[config.mk]
export PLATFORM = asap7
export DESIGN_NAME = uc_sequencer_flat
export DESIGN_NICKNAME = d
export VERILOG_FILES = /design/src/rtl/uc_sequencer_if.sv /design/src/rtl/uc_sequencer.sv /design/src/flat_wrapper.sv
export SDC_FILE = /design/constraint.sdc
export NUM_CORES = 1
export LEC_CHECK = 0
export ABC_AREA = 1
export BUFFER_PORTS_ARGS = -buffer_cell BUFx3_ASAP7_75t_R
export CAP_MARGIN = 10
export CORE_UTILIZATION = 55
export CORNER = TC
export DETAILED_ROUTE_END_ITERATION = 10
export PLACE_DENSITY_LB_ADDON = 0.12
export SYNTH_ARGS = -nofsm -noshare
export SYNTH_HDL_FRONTEND = slang
export SYNTH_SLANG_ARGS = --single-unit
[constraint.sdc]
# times in ps, capacitances in fF
create_clock -name clk -period 420 [get_ports clk]
set_clock_uncertainty 10 [all_clocks]
set_input_delay 63 -clock clk [delete_from_list [all_inputs] [get_ports clk]]
set_output_delay 63 -clock clk [all_outputs]
set_load 2 [all_outputs]
[src/rtl/uc_sequencer_if.sv]
// Memory bus between the uc_sequencer control unit and its synchronous
// single-port memory. The sequencer is the master: it drives address,
// access strobe and write strobe, and receives read data one cycle after
// a read access. Write data is not part of this bus; it comes straight
// from the UT accumulator.
//
// Bus protocol: mem_en=1 requests an access at mem_addr in that cycle.
// With mem_we=0, mem_rdata carries the addressed word in the following
// cycle. With mem_we=1, the word is written at the clock edge. There is
// no back-pressure; the memory must accept every access.
interface uc_sequencer_if #(
  parameter int ADDR_W = 6,
  parameter int DATA_W = 8
);
  logic [ADDR_W-1:0] mem_addr;
  logic              mem_en;
  logic              mem_we;
  logic [DATA_W-1:0] mem_rdata;

  modport master (
    output mem_addr,
    output mem_en,
    output mem_we,
    input  mem_rdata
  );

  modport slave (
    input  mem_addr,
    input  mem_en,
    input  mem_we,
    output mem_rdata
  );
endinterface

[src/rtl/uc_sequencer.sv]
// uc_sequencer: control unit of a 4-instruction accumulator processor.
// Owns PC and RI, drives the memory bus and every UT datapath strobe.
// Instruction word: opcode = word[ADDR_W+1:ADDR_W], operand = word[ADDR_W-1:0].
// Opcodes: 00 NOR, 01 ADD, 10 STA, 11 JCC (jump when carry clear).
// Outputs are a Moore decode of the state, with every strobe gated by ce.
// Optional build macro UC_STEP_EN adds a 'step' input: the FSM waits in
// FETCH_INS until step is seen, then runs exactly one instruction.
module uc_sequencer #(
  parameter int          ADDR_W  = 6,
  parameter int          DATA_W  = 8,
  parameter logic [2:0]  SEL_NOR = 3'b000,
  parameter logic [2:0]  SEL_ADD = 3'b001
) (
  input  logic              clk,
  input  logic              rst,
  input  logic              ce,
`ifdef UC_STEP_EN
  input  logic              step,
`endif
  input  logic              carry,
  uc_sequencer_if.master    mem,
  output logic [2:0]        sel_UAL,
  output logic              load_R1,
  output logic              load_accu,
  output logic              load_carry,
  output logic              init_carry,
  output logic [ADDR_W-1:0] pc,
  output logic              instr_done,
  output logic [2:0]        state_dbg
);

  // The instruction word must hold a 2-bit opcode above a full address.
  if (DATA_W < ADDR_W + 2) begin : g_bad_width
    $error("uc_sequencer: DATA_W must be at least ADDR_W+2");
  end

  typedef enum logic [2:0] {
    S_INIT      = 3'd0,
    S_FETCH_INS = 3'd1,
    S_DECODE    = 3'd2,
    S_FETCH_OP  = 3'd3,
    S_LOAD_R1   = 3'd4,
    S_EXE       = 3'd5,
    S_STORE     = 3'd6,
    S_EXE_JCC   = 3'd7
  } state_t;

  localparam logic [1:0] OP_NOR = 2'b00;
  localparam logic [1:0] OP_ADD = 2'b01;
  localparam logic [1:0] OP_STA = 2'b10;

  state_t              state_q, state_d;
  logic [ADDR_W-1:0]   pc_q, pc_d;
  logic [ADDR_W+1:0]   ri_q, ri_d;

  // Ungated strobes straight from the state decode.
  logic                en_s, we_s, lr1_s, la_s, lc_s, ic_s, done_s;
  logic [ADDR_W-1:0]   addr_s;
  logic [2:0]          sel_s;

  logic [1:0]          ri_op;
  logic [ADDR_W-1:0]   ri_operand;
  logic [1:0]          rd_op;

  assign ri_op      = ri_q[ADDR_W+1:ADDR_W];
  assign ri_operand = ri_q[ADDR_W-1:0];
  // DECODE steers on the word arriving from memory, RI is loaded in parallel.
  assign rd_op      = mem.mem_rdata[ADDR_W+1:ADDR_W];

  // State, PC and RI registers: reset wins, ce=0 freezes everything.
  always_ff @(posedge clk) begin
    if (rst) begin
      state_q <= S_INIT;
      pc_q    <= '0;
      ri_q    <= '0;
    end else if (ce) begin
      state_q <= state_d;
      pc_q    <= pc_d;
      ri_q    <= ri_d;
    end
  end

  // Next-state, PC/RI update and Moore strobe decode.
  always_comb begin
    state_d = state_q;
    pc_d    = pc_q;
    ri_d    = ri_q;
    addr_s  = pc_q;
    sel_s   = SEL_NOR;
    en_s    = 1'b0;
    we_s    = 1'b0;
    lr1_s   = 1'b0;
    la_s    = 1'b0;
    lc_s    = 1'b0;
    ic_s    = 1'b0;
    done_s  = 1'b0;
    case (state_q)
      S_INIT: begin
        ic_s    = 1'b1;
        state_d = S_FETCH_INS;
      end
      S_FETCH_INS: begin
`ifdef UC_STEP_EN
        // Hold here, bus idle, until a step request arrives.
        if (step) begin
          en_s    = 1'b1;
          state_d = S_DECODE;
        end
`else
        en_s    = 1'b1;
        state_d = S_DECODE;
`endif
      end
      S_DECODE: begin
        ri_d = mem.mem_rdata[ADDR_W+1:0];
        pc_d = pc_q + ADDR_W'(1);
        case (rd_op)
          OP_NOR, OP_ADD: state_d = S_FETCH_OP;
          OP_STA:         state_d = S_STORE;
          default:        state_d = S_EXE_JCC;
        endcase
      end
      S_FETCH_OP: begin
        en_s    = 1'b1;
        addr_s  = ri_operand;
        state_d = S_LOAD_R1;
      end
      S_LOAD_R1: begin
        // Operand word is on mem_rdata now; UT captures it into R1.
        lr1_s   = 1'b1;
        state_d = S_EXE;
      end
      S_EXE: begin
        la_s   = 1'b1;
        done_s = 1'b1;
        // NOR leaves the carry flag untouched.
        if (ri_op == OP_ADD) begin
          sel_s = SEL_ADD;
          lc_s  = 1'b1;
        end
        state_d = S_FETCH_INS;
      end
      S_STORE: begin
        en_s    = 1'b1;
        we_s    = 1'b1;
        addr_s  = ri_operand;
        done_s  = 1'b1;
        state_d = S_FETCH_INS;
      end
      S_EXE_JCC: begin
        // carry is read here before init_carry clears it at this edge.
        ic_s   = 1'b1;
        done_s = 1'b1;
        if (!carry) begin
          pc_d = ri_operand;
        end
        state_d = S_FETCH_INS;
      end
      default: begin
        state_d = S_INIT;
      end
    endcase
  end

  assign mem.mem_addr = addr_s;
  assign mem.mem_en   = ce & en_s;
  assign mem.mem_we   = ce & we_s;
  assign sel_UAL      = sel_s;
  assign load_R1      = ce & lr1_s;
  assign load_accu    = ce & la_s;
  assign load_carry   = ce & lc_s;
  assign init_carry   = ce & ic_s;
  assign instr_done   = ce & done_s;
  assign pc           = pc_q;
  assign state_dbg    = state_q;

endmodule

[src/flat_wrapper.sv]
// flat-port wrapper written by rule: the top's interface ports become plain ports
module uc_sequencer_flat 
#(
  parameter int          ADDR_W  = 6,
  parameter int          DATA_W  = 8,
  parameter logic [2:0]  SEL_NOR = 3'b000,
  parameter logic [2:0]  SEL_ADD = 3'b001
)
  (clk, rst, ce, carry, sel_UAL, load_R1, load_accu, load_carry, init_carry, pc, instr_done, state_dbg, mem_mem_addr, mem_mem_en, mem_mem_we, mem_mem_rdata);
  uc_sequencer_if #(.ADDR_W(ADDR_W), .DATA_W(DATA_W)) mem_i ();
  input  logic clk;
  input  logic rst;
  input  logic ce;
  input  logic carry;
  output logic [2:0] sel_UAL;
  output logic load_R1;
  output logic load_accu;
  output logic load_carry;
  output logic init_carry;
  output logic [ADDR_W-1:0] pc;
  output logic instr_done;
  output logic [2:0] state_dbg;
  output wire logic [$bits(mem_i.mem_addr)-1:0] mem_mem_addr;
  output wire logic [$bits(mem_i.mem_en)-1:0] mem_mem_en;
  output wire logic [$bits(mem_i.mem_we)-1:0] mem_mem_we;
  input wire logic [$bits(mem_i.mem_rdata)-1:0] mem_mem_rdata;
  assign mem_mem_addr = mem_i.mem_addr;
  assign mem_mem_en = mem_i.mem_en;
  assign mem_mem_we = mem_i.mem_we;
  assign mem_i.mem_rdata = mem_mem_rdata;
  uc_sequencer #(.ADDR_W(ADDR_W), .DATA_W(DATA_W), .SEL_NOR(SEL_NOR), .SEL_ADD(SEL_ADD)) u_core (.clk(clk), .rst(rst), .ce(ce), .carry(carry), .mem(mem_i), .sel_UAL(sel_UAL), .load_R1(load_R1), .load_accu(load_accu), .load_carry(load_carry), .init_carry(init_carry), .pc(pc), .instr_done(instr_done), .state_dbg(state_dbg));
endmodule
==> impl_metrics.ini, run 1 <==
[clock_network]
cts_root_buf = BUFx2
worstSkewPairLatency_ps = 45
htree_levels = 1
clock_path_buffers = 2
path_clk_slew_ps = 32
cts.sinks = 17
cts_made_buffers = 3
cts_hold_buf = 0
tritoncts = built
post_cts_resize_count = 0
cts_setup_buffers = 0

[yosys]
avgSynthCellArea_um2 = 0.116
yosysTopAreaCellShare = 0.289
synth_area_um2 = 17.2
yosysWarnings = 1
yosysSeqAreaShare = 0.289
yosys.area.top_type = DFFHQNx1
ys_seq_elements = 17
synth_cell_type_count = 28
synthCells = 148
synth_area_leaders = DFFHQNx1, NAND2x1, NOR2x1

[route]
routed_wirelength_um = 304
drc = 0
ant_nets = 0
wl_m2_um = 118
initialDrtViolationCount = 21
via_per_inst = 5.91
drt_first_pass_iters = 3
vias = 1289
post_drt_wl_per_cell_um = 1.39
wl_m3_um = 138
route.m4.wl_um = 26

[worst_setup_path]
worstSetupEndpointType = primary output
start_kind = register
cp_max_fo = 12
cp.required_ps = 347
worstSetupPathType = register to primary output
rrSetupSlack_ps = 105
arrival_ps = 319
r2r_cells = 7

[sta]
finalSetupViolCount = 0
slew_viol_final = 0
max_slew_margin = 0.655
tns_ps = 0
finalCriticalPeriod_ps = 392
fin_hold_ws_ps = 17.7
rsz0062_at_grt = false
clock.fmax_mhz = 2550
fin_crit_sh = 0.932
worst_slew_pin_slew_ps = 110
finalHoldViolations = 0

[placed_design]
dp_hpwl_um = 253
port_buffers = 34
gp_congestion = 0.494
place_area_um2 = 20.6
placed_cells = 214

[grt]
grt_overflow = 0
grt_max_degree = 15
track_usage = 0.0685
grt_first_pass_wirelength_um = 524
grt_pass1_vias = 1245

[outcome]
status = complete, no violations

[die]
die_y_um = 7.59
die_w_um = 7.59
start_util = 0.577
io_pins = 37
coreArea_um2 = 29.7
die-area_um2 = 57.5
rows = 20

[final_layout]
syn_to_final_growth_pct = 22.4
regArea_um2 = 4.96
antennaDiodeCount = 0
nFillCells = 169
nets = 191
postLayoutCellArea_um2 = 21.0
multi_input_area_um2 = 10.3
post-route-util = 0.706
finalNonFillerCells = 218
drive_gt1_frac = 0.416

[power_and_ir_drop]
vdd_drop_max_v = 0.00309
p_per_area_mw_per_mm2 = 5070
cellLeakagePower_nw = 21.7

[hold_path]
holdPathStages = 2
worstHoldPathType = input port to register

[flow_run]
max_cap_viol_count = 0
-- registers in the layout, summed over array words and instances (netlist names) --
name,flops
u_core.pc,6
u_core.state_dbg,3
u_core.ri_q,8
-- logic make-up (layout without fill, tap and decap cells) --
logic type,count (synthesis),after routing,share of synthesized area
DFF,17,17,0.289
and+or+nand+nor,55,55,0.314
AOI/OAI and AO/OA,43,43,0.278
other,1,2,0.00255
xor gates and xnor gates,1,1,0.00935
buffers and inverters,31,60,0.108
-- power breakdown --
part	internal, W	switching (W)	leakage (nW)	total [W]
clock	0.0000173	0.0000159	0.512	0.0000332
combinational	0.00000977	0.0000108	17.5	0.0000206
sequential	0.0000501	0.00000263	3.75	0.0000527
total	0.0000772	0.0000293	21.7	0.000107
-- worst max-delay path: stages, from the launching register on --
cell,delay [ps]
DFFHQNx1,92
NOR2x2,46
AO21x1,65
NAND2x1,24
OA21x2,24
BUFx3,19
-- placed cells by master, fill, tap and decap left out, types with 2 or more instances in the layout --
cell,instances
AND2x2,9
AND3x1,2
AO21x1,8
AOI21x1,8
BUFx2,3
BUFx3,34
DFFHQNx1,17
INVx1,18
INVx2,2
NAND2x1,19
NAND2x2,3
NOR2x1,15
NOR2x2,4
OA211x2,4
OA21x2,10
OAI21x1,9
TIELOx1,2
-- metrics by stage --
step / setup WS [ps] / power (W)
after floorplan: 114 / 0.0000700
after detailed placement: 82.6 / 0.0000755
after CTS: 27.9 / 0.000106
final: 28.4 / 0.000107
after global placement: 86.8 / 0.0000752
after global routing: 18.0 / 0.000109
-- synthesized netlist by cell type, drive strengths merged --
master / instances
NAND2: 22
INV: 22
OA21: 10
DFFHQN: 17
AO21: 8
AO32: 1
XOR2: 1
BUF: 9
TIELO: 1
OA211: 4
OAI21: 9
AOI21: 8
NOR2: 19
AOI22: 1
AO22: 1
AND2: 10
AND5: 1
AOI221: 1
AND3: 2
NAND3: 1
-- area by class of cell --
type	instances	share of cell area
clock buffers	4	0.0201
inverters	22	0.0520
multi-input cells	99	0.491
flip-flops and latches	17	0.236
well taps	40	0.0555
tie cells	2	0.00416
repair buffers	34	0.142
-- layer usage --
| metal | GRT usage | share of wire | vias up |
|---|---|---|---|
| M6 | 0 | 0 | 0 |
| M3 | 0.128 | 0.45 | 73 |
| M1 | - | - | 528 |
| M7 | 0 | 0 | - |
| M4 | 0.0221 | 0.086 | 26 |
| M2 | 0.154 | 0.39 | 662 |
| M5 | 0.0328 | 0.066 | 0 |
-- path summary, 6_finish.rpt --
check                      startpoint               to
setup / recovery  u_core.state_dbg[0]  mem_mem_addr[4]
hold / removal                    rst     u_core.pc[1]
setup reg to reg  u_core.state_dbg[0]     u_core.pc[4]
hold reg to reg        u_core.ri_q[6]   u_core.ri_q[6]
(Power assumes the default switching activity.)
==> run 2, diff against run 1 <==
Settings changed: CORE_ASPECT_RATIO set to 0.5, CORE_UTILIZATION 55 to 53.
Clock period 420 ps to 410 ps, I/O delays scaled along.
==> run 2 against run 1 <==
Sequential cell count stayed put. Via count fell by 0.31%. Sequential share of layout area rose by 0.55 points. Utilization down 2.7 points. Clock-buffer cell count did not move. Hold slack got worse by 1.1 ps. Worst setup slack got worse by 13 ps. Cell count decreased by 5.5%. Combinational power increased by 2%. Largest power group unchanged. Highest routed layer unchanged.
==> impl_metrics.ini, run 2 (synthesized netlist as in run 1, its figures left out) <==
[clock_network]
htree_levels = 1
worstSkewPairLatency_ps = 45
cts.sinks = 17
path_clk_slew_ps = 31
clock_path_buffers = 2
cts_setup_buffers = 0
cts_hold_buf = 0
cts_made_buffers = 3
post_cts_resize_count = 0
tritoncts = built
cts_root_buf = BUFx2

[die]
die_y_um = 6.02
die-area_um2 = 60.5
io_pins = 37
die_w_um = 10.0
coreArea_um2 = 30.2
rows = 14
start_util = 0.568

[sta]
finalHoldViolations = 0
clock.fmax_mhz = 2530
tns_ps = 0
finalSetupViolCount = 0
worst_slew_pin_slew_ps = 108
fin_hold_ws_ps = 16.7
rsz0062_at_grt = false
max_slew_margin = 0.663
fin_crit_sh = 0.964
finalCriticalPeriod_ps = 395
slew_viol_final = 0

[route]
initialDrtViolationCount = 17
via_per_inst = 6.24
drc = 0
routed_wirelength_um = 314
drt_first_pass_iters = 2
post_drt_wl_per_cell_um = 1.52
ant_nets = 0
vias = 1285

[final_layout]
largest_reg_flops = 8
antennaDiodeCount = 0
mostFrequentLayoutCells = BUFx3, NAND2x1, INVx1, DFFHQNx1, NOR2x1
finalNonFillerCells = 206
nets = 191
drive_gt1_frac = 0.416
syn_to_final_growth_pct = 19.6
regMostFlops = u_core.ri_q
final_common_cell = BUFx3

[worst_setup_path]
crit_slowest_cell = DFFHQNx1
cp_top_family = flip-flops
arrival_ps = 324
cp_max_fo = 12
cp.depth = 5
path_cells = NOR2x2 -> AO21x1 -> NAND2x1 -> OA21x2 -> BUFx3
cp.required_ps = 339
worstSetupEndpointType = primary output
rrSetupSlack_ps = 93
slowest_delay_ps = 92
r2r_cells = 7
start_kind = register
critPathBufInv = 1
r2r-start = u_core.state_dbg[0]
worstSetupPathType = register to primary output
r2r_end = u_core.pc[4]

[flow_run]
max_cap_viol_count = 0

[grt]
grt_first_pass_wirelength_um = 538
grt_overflow = 0
grt_max_degree = 15
track_usage = 0.0699
grt_pass1_vias = 1250

[placed_design]
gp_congestion = 0.520
port_buffers = 34
placed_cells = 202
dp_hpwl_um = 245

[power_and_ir_drop]
p_per_area_mw_per_mm2 = 4920
vdd_drop_max_v = 0.00151
cellLeakagePower_nw = 21.5

[hold_path]
holdPathStages = 2
worstHoldPathType = input port to register
holdPathEnd = u_core.pc[0]
hp-start = rst

[outcome]
status = complete, no violations
-- run 2: how the worst max path moves through the flow --
stage	startpoint	endpoint	slack, ps
final	u_core.state_dbg[0]	mem_mem_addr[4]	15
after global routing	u_core.state_dbg[0]	mem_mem_addr[4]	4
after CTS	u_core.state_dbg[0]	mem_mem_addr[4]	14
after detailed placement	u_core.state_dbg[0]	mem_mem_addr[4]	70
after global placement	u_core.state_dbg[0]	mem_mem_addr[4]	71
after floorplan	u_core.state_dbg[1]	mem_mem_addr[0]	106
-- run 2: final cells by class --
cell class	count	area [µm²]
clock buffers	4	0.292
fillers	182	9.68
inverters	22	1.09
multi-input cells	99	10.3
flip-flops and latches	17	4.96
well taps	28	0.816
tie cells	2	0.0875
repair buffers	34	2.97
-- run 2: worst reg2reg max path: cells and delay by family (launching register included) --
kind                   cells  stage delay [ps]
AOI/OAI and AO/OA          1               58
buffers and inverters      1               22
DFF                        1               89
and+or+nand+nor            5              126
-- run 2: per-layer routing --
| metal | vias up | track usage | wire (µm) |
|---|---|---|---|
| M1 | 528 | - | - |
| M2 | 664 | 0.156 | 133 |
| M3 | 76 | 0.126 | 129 |
| M4 | 17 | 0.0405 | 39 |
| M5 | 0 | 0.0188 | 12 |
| M6 | 0 | 0 | 0 |
| M7 | - | 0 | 0 |
-- run 2: where the power goes --
part | total [W] | internal [W] | switching, W
clock | 0.0000260 | 0.00000997 | 0.0000160
sequential | 0.0000540 | 0.0000513 | 0.00000271
combinational | 0.0000211 | 0.0000100 | 0.0000111
-- run 2: per-stage QoR --
step           area, µm²  utilization   power, W  worst slack [ps]
2_1_floorplan       17.2            -  0.0000717               106
3_3_place_gp        20.2        0.670  0.0000772              71.4
3_5_place_dp        20.2        0.670  0.0000773              69.8
4_1_cts             20.5        0.680   0.000102              14.3
5_1_grt             20.5        0.680   0.000104              3.56
6_report            20.5        0.680   0.000101              14.9
==> run 3, diff against run 2 <==
Settings changed: RECOVER_POWER set to 50.
==> run 3 against run 2 <==
Critical path depth did not move. Non-clock buffer count stayed put. Largest power group unchanged. Clock power about the same. Via count about the same.
==> impl_metrics.ini, run 3 (synthesized netlist as in run 1, its figures left out) <==
[clock_network]
cts_hold_buf = 0
post_cts_resize_count = 0
tritoncts = built
htree_levels = 1
worstSkewPairLatency_ps = 45
path_clk_slew_ps = 31
clock_path_buffers = 2
cts_setup_buffers = 0
cts_root_buf = BUFx2
cts_made_buffers = 3
cts.sinks = 17

[final_layout]
final_common_cell = BUFx3
postLayoutCellArea_um2 = 20.3
largest_reg_flops = 8
regMostFlops = u_core.ri_q
syn_to_final_growth_pct = 18.3
nets = 191
mostFrequentLayoutCells = BUFx3, NAND2x1, INVx1, DFFHQNx1, NOR2x1
drive_gt1_frac = 0.404
finalNonFillerCells = 206
antennaDiodeCount = 0

[sta]
worst_slew_pin_slew_ps = 124
finalSetupViolCount = 0
clock.fmax_mhz = 2520
rsz0062_at_grt = false
tns_ps = 0
max_slew_margin = 0.612
slew_viol_final = 0
finalCriticalPeriod_ps = 396
fin_crit_sh = 0.967
finalHoldViolations = 0

[grt]
track_usage = 0.0699
grt_first_pass_wirelength_um = 538
grt_pass1_vias = 1250
grt_max_degree = 15
grt_overflow = 0

[die]
die_w_um = 10.0
start_util = 0.568
die-area_um2 = 60.5
rows = 14
coreArea_um2 = 30.2
io_pins = 37
die_y_um = 6.02

[worst_setup_path]
worstSetupEndpointType = primary output
cp_max_fo = 12
path_cells = NOR2x2 -> AO21x1 -> NAND2x1 -> OA21x2 -> BUFx3
cp_top_family = compound AO/OA/AOI/OAI gates
r2r-start = u_core.state_dbg[0]
arrival_ps = 325
start_kind = register
critPathBufInv = 1
crit_start = u_core.state_dbg[0]
worstSetupPathType = register to primary output
slowest_delay_ps = 92
cp.required_ps = 339
crit_slowest_cell = DFFHQNx1

[power_and_ir_drop]
switching_share = 0.292
internal_power_w = 0.0000711
p_per_area_mw_per_mm2 = 4940
combPwrFrac = 0.206
seq_power_share = 0.537
switching_power_w = 0.0000293
cellLeakagePower_nw = 20.9
clkPwrFrac = 0.257
vdd_drop_max_v = 0.00150

[placed_design]
placed_cells = 202
place_area_um2 = 20.2
port_buffers = 34
gp_congestion = 0.520
dp_hpwl_um = 245

[route]
initialDrtViolationCount = 18
drt_first_pass_iters = 2
via_per_inst = 6.24
ant_nets = 0
drc = 0
post_drt_wl_per_cell_um = 1.53
routed_wirelength_um = 315
vias = 1286

[hold_path]
worstHoldPathType = input port to register
hp-start = rst

[outcome]
status = complete, no violations

[flow_run]
max_cap_viol_count = 0
==> run 3: final timing paths <==
kind	endpoint	slack, ps	cells after the start
setup / recovery	mem_mem_addr[4]	14	5
hold / removal	u_core.pc[0]	17	2
setup reg to reg	u_core.pc[4]	49	7
hold reg to reg	u_core.ri_q[6]	60	2
==> run 3: metal layers <==
layer / global-route usage / part of all wire / up-vias / wire length, µm
M4: 0.0405 / 0.12 / 17 / 37
M6: 0 / 0 / 0 / 0
M1: - / - / 528 / -
M2: 0.156 / 0.43 / 670 / 134
M3: 0.126 / 0.41 / 71 / 130
M7: 0 / 0 / - / 0
M5: 0.0188 / 0.038 / 0 / 12
==> run 3: metrics by stage <==
step	hold WS, ps	worst slack, ps	power, W	utilization
floorplan	57.5	106	0.0000717	-
global placement	59.9	71.4	0.0000772	0.670
detailed placement	60.0	69.8	0.0000773	0.670
CTS	16.4	14.3	0.000102	0.680
global route	15.4	3.56	0.000104	0.672
finish	17.1	13.7	0.000100	0.672
==> run 3: cell type report <==
cell class                 instances  area (µm²)
clock buffer                       4       0.292
sequential                        17        4.96
tap                               28       0.816
multi-input combinational         99        10.2
tie                                2      0.0875
fill                             187        9.90
inverter                          22        1.09
timing repair buffer              34        2.87
==> run 3: power by group through the flow <==
| stage | sequential [W] | clock [W] | combinational [W] |
|---|---|---|---|
| 2_1_floorplan | 0.0000552 | 0 | 0.0000164 |
| 3_3_place_gp | 0.0000562 | 0 | 0.0000211 |
| 3_5_place_dp | 0.0000562 | 0 | 0.0000211 |
| 4_1_cts | 0.0000540 | 0.0000263 | 0.0000213 |
| 5_1_grt | 0.0000541 | 0.0000279 | 0.0000216 |
| 6_report | 0.0000539 | 0.0000258 | 0.0000206 |
==> run 3: worst register-to-register path, delay by kind of cell (launching register included) <==
family | cells | stage delay [ps]
flip-flops | 1 | 89
buffers and inverters | 1 | 20
AO/OA/AOI/OAI | 1 | 74
AND/OR/NAND/NOR | 5 | 157
